## config.mk

```make
export PLATFORM = ihp-sg13g2
export DESIGN_NAME = pmem_loader
export DESIGN_NICKNAME = d
export VERILOG_FILES = /design/src/rtl/pmem_loader.sv
export SDC_FILE = /design/constraint.sdc
export NUM_CORES = 1
export LEC_CHECK = 0
export BUFFER_PORTS_ARGS = -buffer_cell sg13g2_buf_4
export CAP_MARGIN = 20
export CELL_PAD_IN_SITES_DETAIL_PLACEMENT = 1
export CELL_PAD_IN_SITES_GLOBAL_PLACEMENT = 2
export CORE_MARGIN = 20
export CORE_UTILIZATION = 42
export DETAILED_ROUTE_END_ITERATION = 16
export GPL_ROUTABILITY_DRIVEN = 0
export PLACE_DENSITY_LB_ADDON = 0.1
export SYNTH_ARGS = -nofsm -noshare
export SYNTH_HDL_FRONTEND = slang
export SYNTH_SLANG_ARGS = --single-unit
```

## constraint.sdc

```tcl
create_clock -name clock -period 2.1 [get_ports clock]
set_input_delay 0 -clock clock [delete_from_list [all_inputs] [get_ports clock]]
set_output_delay 0 -clock clock [all_outputs]
set_load 0.01 [all_outputs]
```

## src/rtl/pmem_loader.sv

```systemverilog
// rtl/pmem_loader.sv - byte-stream program-memory loader; optional checksum via PMEM_LOADER_CHECKSUM_EN
module pmem_loader #(
    parameter int PMEM_ADDR_WIDTH = 12,
    parameter int PMEM_WORD_WIDTH = 16,
    parameter int PMEM_NUM_WORDS  = 2048,
    parameter int PC_INCREMENT    = 2
) (
    input  logic                       clock,
    input  logic                       reset,
    input  logic                       in_start,
    input  logic                       in_byte_valid,
    input  logic [7:0]                 in_byte,
    output logic                       out_byte_ready,
    output logic [PMEM_ADDR_WIDTH-1:0] out_pmem_wr_addr,
    output logic [PMEM_WORD_WIDTH-1:0] out_pmem_wr_word,
    output logic                       out_pmem_write_en,
    output logic                       out_core_reset,
    output logic                       out_busy,
    output logic                       out_done,
    output logic                       out_error
);

    typedef enum logic [2:0] {
        S_IDLE    = 3'd0,
        S_LEN_HI  = 3'd1,
        S_LEN_LO  = 3'd2,
        S_DATA_HI = 3'd3,
        S_DATA_LO = 3'd4,
`ifdef PMEM_LOADER_CHECKSUM_EN
        S_CHECK   = 3'd5,
`endif
        S_DONE    = 3'd6,
        S_ERROR   = 3'd7
    } state_t;

    // State entered once the last word (or an empty length) has been taken
`ifdef PMEM_LOADER_CHECKSUM_EN
    localparam state_t S_FINISH = S_CHECK;
`else
    localparam state_t S_FINISH = S_DONE;
`endif

    localparam logic [16:0]                MAX_WORDS = 17'(PMEM_NUM_WORDS);
    localparam logic [PMEM_ADDR_WIDTH-1:0] ADDR_STEP = PMEM_ADDR_WIDTH'(PC_INCREMENT);

    state_t                     state_q, state_d;
    logic [PMEM_ADDR_WIDTH-1:0] addr_q, addr_d;
    logic [7:0]                 len_hi_q, len_hi_d;
    logic [15:0]                remaining_q, remaining_d;
    logic [7:0]                 hi_q, hi_d;
    logic                       wr_en_q, wr_en_d;
    logic [PMEM_ADDR_WIDTH-1:0] wr_addr_q, wr_addr_d;
    logic [PMEM_WORD_WIDTH-1:0] wr_word_q, wr_word_d;
`ifdef PMEM_LOADER_CHECKSUM_EN
    logic [7:0]                 sum_q, sum_d;
`endif

    logic        byte_ready;
    logic        xfer;
    logic [15:0] len_word;

    assign byte_ready = (state_q == S_LEN_HI) || (state_q == S_LEN_LO) ||
                        (state_q == S_DATA_HI) || (state_q == S_DATA_LO)
`ifdef PMEM_LOADER_CHECKSUM_EN
                        || (state_q == S_CHECK)
`endif
                        ;
    assign xfer     = in_byte_valid && byte_ready;
    assign len_word = {len_hi_q, in_byte};

    // Register all state; reset also kills any write strobe about to issue
    always_ff @(posedge clock) begin
        if (reset) begin
            state_q     <= S_IDLE;
            addr_q      <= '0;
            len_hi_q    <= '0;
            remaining_q <= '0;
            hi_q        <= '0;
            wr_en_q     <= 1'b0;
            wr_addr_q   <= '0;
            wr_word_q   <= '0;
`ifdef PMEM_LOADER_CHECKSUM_EN
            sum_q       <= '0;
`endif
        end else begin
            state_q     <= state_d;
            addr_q      <= addr_d;
            len_hi_q    <= len_hi_d;
            remaining_q <= remaining_d;
            hi_q        <= hi_d;
            wr_en_q     <= wr_en_d;
            wr_addr_q   <= wr_addr_d;
            wr_word_q   <= wr_word_d;
`ifdef PMEM_LOADER_CHECKSUM_EN
            sum_q       <= sum_d;
`endif
        end
    end

    // Next-state: one state step per accepted byte, write staged on the low data byte
    always_comb begin
        state_d     = state_q;
        addr_d      = addr_q;
        len_hi_d    = len_hi_q;
        remaining_d = remaining_q;
        hi_d        = hi_q;
        wr_en_d     = 1'b0;
        wr_addr_d   = wr_addr_q;
        wr_word_d   = wr_word_q;
`ifdef PMEM_LOADER_CHECKSUM_EN
        sum_d       = sum_q;
`endif
        case (state_q)
            S_IDLE, S_DONE, S_ERROR: begin
                if (in_start) begin
                    state_d     = S_LEN_HI;
                    addr_d      = '0;
                    len_hi_d    = '0;
                    remaining_d = '0;
`ifdef PMEM_LOADER_CHECKSUM_EN
                    sum_d       = '0;
`endif
                end
            end
            S_LEN_HI: begin
                if (xfer) begin
                    len_hi_d = in_byte;
                    state_d  = S_LEN_LO;
                end
            end
            S_LEN_LO: begin
                if (xfer) begin
                    remaining_d = len_word;
                    if (len_word == 16'd0) begin
                        state_d = S_FINISH;
                    end else if ({1'b0, len_word} > MAX_WORDS) begin
                        state_d = S_ERROR;
                    end else begin
                        state_d = S_DATA_HI;
                    end
                end
            end
            S_DATA_HI: begin
                if (xfer) begin
                    hi_d    = in_byte;
                    state_d = S_DATA_LO;
`ifdef PMEM_LOADER_CHECKSUM_EN
                    sum_d   = sum_q + in_byte;
`endif
                end
            end
            S_DATA_LO: begin
                if (xfer) begin
                    wr_en_d     = 1'b1;
                    wr_addr_d   = addr_q;
                    wr_word_d   = {hi_q, in_byte};
                    addr_d      = addr_q + ADDR_STEP;
                    remaining_d = remaining_q - 16'd1;
                    state_d     = (remaining_q == 16'd1) ? S_FINISH : S_DATA_HI;
`ifdef PMEM_LOADER_CHECKSUM_EN
                    sum_d       = sum_q + in_byte;
`endif
                end
            end
`ifdef PMEM_LOADER_CHECKSUM_EN
            S_CHECK: begin
                if (xfer) begin
                    state_d = (8'(sum_q + in_byte) == 8'd0) ? S_DONE : S_ERROR;
                end
            end
`endif
            default: state_d = S_IDLE;
        endcase
    end

    // Outputs decoded from state; done waits until the final strobe has gone out
    always_comb begin
        out_byte_ready    = byte_ready;
        out_busy          = byte_ready;
        out_done          = (state_q == S_DONE) && !wr_en_q;
        out_error         = (state_q == S_ERROR);
        out_core_reset    = !((state_q == S_DONE) && !wr_en_q);
        out_pmem_write_en = wr_en_q;
        out_pmem_wr_addr  = wr_addr_q;
        out_pmem_wr_word  = wr_word_q;
    end

endmodule
```

-- After elaboration in Yosys (flattened, before gate mapping)
Cells that the tools add are included.
- add/subtract/negate cells: 2
- multiply operators: 0
- div/mod/pow operators: 0
- $lt $le $gt $ge: 1
- eq/ne operators: 12
- shift operators: 0
- muxes and demuxes: 20
- bitwise gates (word level): 1
- reductions and logical operators: 20
- operators by type and width (cell ; number):
    2-to-1 mux 16 bit ; 3
    one-hot mux 16 bit (3 select lines) ; 1
    2-to-1 mux 12 bit ; 2
    2-to-1 mux 3 bit ; 8
    one-hot mux 12 bit (2 select lines) ; 1
    == test 16 x 1 -> 1 bit, second input constant ; 1
    > comparator 16 x 12 -> 1 bit, second input constant ; 1
    logical NOT 16 bit ; 1
    2-to-1 mux 8 bit ; 2
    one-hot mux 8 bit (2 select lines) ; 1
    subtractor 16 x 1 -> 16 bit, second input constant ; 1
    one-hot mux 3 bit (5 select lines) ; 1
    adder 12 x 2 -> 12 bit, second input constant ; 1
    != test 2 bit, second input constant ; 5
    == test 3 bit, second input constant ; 3
    == test 3 x 2 -> 1 bit, second input constant ; 2
    AND reduction 3 bit ; 2
    AND reduction 5 bit ; 1
    AND reduction 2 bit ; 2
    AND reduction 4 bit ; 1
    nonzero test 2 bit ; 2
    == test 3 x 1 -> 1 bit, second input constant ; 1
    logical NOT 3 bit ; 1
    logical OR 1 bit ; 3
    7 further kinds ; 9
- bits in registers: 76
- latch bits: 0
- RAM bits: 0
- memory bits (read-only): 0
- bits of input ports: 12
- output and inout bits: 34
- logic and storage cells: 64
- memories kept: 0

-- Logic depth before layout (Yosys ltp)
- depth in word-level cells: 7
- mapped depth: 9
- gate-level depth less buffers: 5

-- Worst setup path before layout
Ideal clock, no wire load.
- kind: register to register
- from: register remaining_q[8]
- to: register state_q[0]
- library setup time: 0.135 ns
- data arrival time: 1.007 ns
- required time: 1.965 ns
- slack: 0.957 ns
- stages on the path, launching flop included: 7
- path buffers: 1
- clock period less this slack: 1.143 ns
- path through: dfrbpq_1 -> buf_8 -> nor4_2 -> nand3_1 -> nor4_2 -> a21o_2 -> a221oi_1
- cells in the longest elaborated chain, start to end: 4
- ends and longest elaborated chain (element ; RTL line ; source):
    start: declaration ; 49 ; logic [15:0] remaining_q, remaining_d;
    start signal: assignment ; 89 ; remaining_q <= remaining_d;
    == test 16 x 1 -> 1 bit ; 159 ; state_d = (remaining_q == 16'd1) ? S_FINISH : S_DATA_HI;
    2-to-1 mux 3 bit ; 159 ;
    2-to-1 mux 3 bit ; 153 ; if (xfer) begin
    one-hot mux 3 bit (5 select lines) ; 113 ; case (state_q)
    end signal: assignment ; 86 ; state_q <= state_d;
    end: declaration ; 46 ; state_t state_q, state_d;
No other way between the ends. The select of a mux whose other input is x is not followed.
A chain may end at the register's enable or synchronous reset.

-- Worst setup path in the final report
- from: register state_q[2]
- to: register len_hi_q[6]
- cells in the longest elaborated chain, start to end: 7
- elaborated cells on any way between the ends: 17
- those cells by class: eq/ne (8); mux (1); reduce/logical (8)
- ends and longest elaborated chain (element ; RTL line ; source):
    == test 3 x 1 -> 1 bit / == test 3 x 2 -> 1 bit (equally long branches) ; 62, 113 ;
    logical OR 1 bit (2 in series) ; 62 ; assign byte_ready = (state_q == S_LEN_HI) || (state_q == S_LEN_LO) ||
    logical OR 1 bit ; 63 ; (state_q == S_DATA_HI) || (state_q == S_DATA_LO)
    logical AND 1 bit ; 68 ; assign xfer = in_byte_valid && byte_ready;
    != test 2 bit (no line) ; - ;
    AND reduction 3 bit (no line) ; - ;
    end signal: assignment ; 88 ; len_hi_q <= len_hi_d;
    end: declaration ; 48 ; logic [7:0] len_hi_q, len_hi_d;
Several ways; a longest one is shown, not always the timed one.

==> run_results.csv <==
group,metric,value,unit
clocking,clkSinkCount,74,
critical_path,path_max_fanout,8,
power_and_ir_drop,vdd_drop_max,10.0,mV
die,dieArea,29300,um2
synth,syn_avg_cell_area,15.6,um2
route,drt_iter0_drc,153,
hold_path,hp-start,"in_byte_valid",
timing,drv_fanout,1,
global_routing,grt_usage,7.57,%
clocking,cts_buffer_depth,2,
critical_path,r2r_slack,360,ps
timing,slew_viol_final,0,
finish,final_area,8920,um2
critical_path,arrival,1960,ps
die,tap_cells,0,
die,start_util,44.4,%
timing,setup_violations,0,
global_routing,antenna_found_initial,0,
route,wl_metal2,7950,um
finish,diodes,0,
power_and_ir_drop,p_leak,0.441,uW
route,avgViaCountPerCell,5.79,
clocking,cts_tree,"built",
die,ios,46,
clocking,cts_made_buffers,17,
synth,synthCells,464,
global_routing,use_metal3,12.5,%
critical_path,critPathCaptureType,"register",
timing,final.min_clock_period,1740,ps
die,core-area,16300,um2
timing,post-route-worst-setup-slack,360,ps
synth,synth_top_area_cell,"dfrbpq_1",
route,wire_per_inst,25.1,um
synth,yosys_warnings,1,
hold_path,hold_depth,6,
critical_path,start_kind,"register",
clocking,cts_resized,0,
timing,finClkSkew,5.34,ps
synth,ys_ff_latch,74,
status,violations,"max-fanout violations",
global_routing,grt_first_pass_wirelength,25300,um
route,ant_nets,0,
placement,place_area,8320,um2
critical_path,crit_type,"reg -> reg",
finish,drive_gt1_share,11.9,%
placement,detailedPlace.worstSlack,603,ps
global_routing,grt_max_degree,17,
synth,ys_top_cells_by_area,"dfrbpq_1, nand2_1, a21oi_1, o21ai_1, nor2_1",
finish,syn_to_final_growth,23.4,%
power_and_ir_drop,p_per_area,502,nW/um2
synth,synthTopCellsByCount,"nand2_1, dfrbpq_1, a21oi_1, nor2_1, o21ai_1",
clocking,h-tree-depth,4,
flow_run,maxCapViolations,0,
synth,synth_top_area_share,50.2,%
route,first_pass_iters,4,
placement,dp_hpwl,12000,um
route,drc,0,
route,totalWireLength,15400,um
synth,ys.flop_type,"dfrbpq_1",
synth,synth-seq-area-share,50.2,%
clocking,clkTransAtPathRegs,30,ps
critical_path,rr_worst_depth,8,
timing,max-slew-margin-rel,83.7,%
route,route.metal3.wl,7150,um
timing,tightestPinTransition,408,ps
timing,finalHoldViolCount,0,
hold_path,hold_class,"in -> reg",
route,wl_metal4,275,um
synth,yosysMostFrequentCell,"nand2_1",
timing,setup_tns,0,ps
timing,rsz0062_at_grt,"no",
finish,layout.nets,621,
clocking,cts-root-buf,"buf_4",
synth,synth.distinct_cells,37,
global_routing,gr-usage-metal2,18.4,%
global_routing,overflow,0,
die,die_x,171,um
critical_path,reg2reg_from,"state_q[2]",
critical_path,cp.required,2320,ps
die,die_h,171,um
synth,synth_area,7230,um2
clocking,clock_latency,330,ps
finish,fillers,1125,
global_routing,top_usage_layer,"Metal2",
timing,holdWs,153,ps
timing,fin_crit_sh,82.9,%
timing,max_freq,575,MHz
global_routing,grt_pass1_vias,3904,
die,rows,33,
finish,multi_input_area,3180,um2
critical_path,cp-startpoint,"state_q[2]",
finish,seqCellArea,3630,um2
placement,io_buffers,44,
global_routing,metal4_usage,0,%
route,num_vias,3549,
status,status,"finished with violations",
-- cells in the final DEF, fill, tap and decap left out --
cell            n
a21o_1         14
a21o_2          1
a21oi_1        65
a221oi_1        4
a22oi_1        14
and2_1          4
and3_1          1
and4_1          4
buf_1          34
buf_2           1
buf_4          45
buf_8          16
dfrbpq_1       74
dlygate4sd3_1  11
inv_1          19
mux2_1          2
nand2_1        91
nand2_2         2
nand2b_1        4
nand3_1        18
nand3b_1       10
nand4_1         5
nor2_1         27
nor2_2          3
nor2b_1         6
nor2b_2         1
nor3_1         11
nor3_2          1
nor4_1          5
nor4_2          3
o21ai_1        25
or2_1           3
or3_1           2
or4_1           1
tiehi          74
tielo           1
xnor2_1         7
xor2_1          4
-- final timing paths --
check / endpoint
worst min-delay path: addr_q[1]
worst max register to register: len_hi_q[6]
worst max-delay path: len_hi_q[6]
worst min register to register: out_pmem_wr_word[15]
-- layout make-up --
cell class	instances	area share, %
inverters	13	0.793
repair buffers	90	12.0
tie cells	75	6.10
multi-input cells	338	35.7
clock buffers	17	4.39
clock inverters	6	0.366
flip-flops and latches	74	40.6
-- through the flow --
stage	total power [uW]	instances	util, %
CTS	4490	613	54.8
detailed placement	3490	579	51.1
global placement	3460	579	51.1
global route	4730	613	54.8
finish	4480	613	54.8
floorplan	3140	537	-
-- critical path, stage by stage, from the launching register on --
cell and delay [ps]:
dfrbpq_1 210, buf_1 170, and3_1 150, a21oi_1 220, buf_1 190, buf_1 150
nand3b_1 100, a21oi_1 70, dlygate4sd3_1 380
-- cells by family (layout without fill, tap and decap cells) --
kind of cell	after synthesis	after routing	synth area share, %
buffers and inverters	50	126	5.60
multiplexers	2	2	0.502
flip-flops	74	74	50.2
XOR/XNOR	11	11	2.21
AND/OR/NAND/NOR	202	202	24.5
AO/OA/AOI/OAI	123	123	16.9
other	2	75	0.201
-- flip-flops by register name, indices dropped and copies added, names as in the netlist --
name / flops
out_pmem_wr_addr: 11
hi_q: 8
len_hi_q: 8
state_q: 3
addr_q: 11
remaining_q: 16
out_pmem_wr_word: 16
out_pmem_write_en: 1
-- per-layer routing --
layer	vias to the layer above	part of all wire, %
Metal3	47	46
Metal1	1869	-
Metal5	-	0.25
Metal4	2	1.8
Metal2	1631	52
-- what timing repair did --
item                      4_1_cts  5_1_grt
hold buffers                   11        0
hold endpoints to repair       35        0
setup buffers                   0        0
-- power by group --
group          internal, uW  total (uW)  switching (uW)
clock                   582         973             390
combinational           506        1330             822
sequential             2090        2180            88.5
total                  3180        4480            1300
Power figures use the tool's default switching activity.
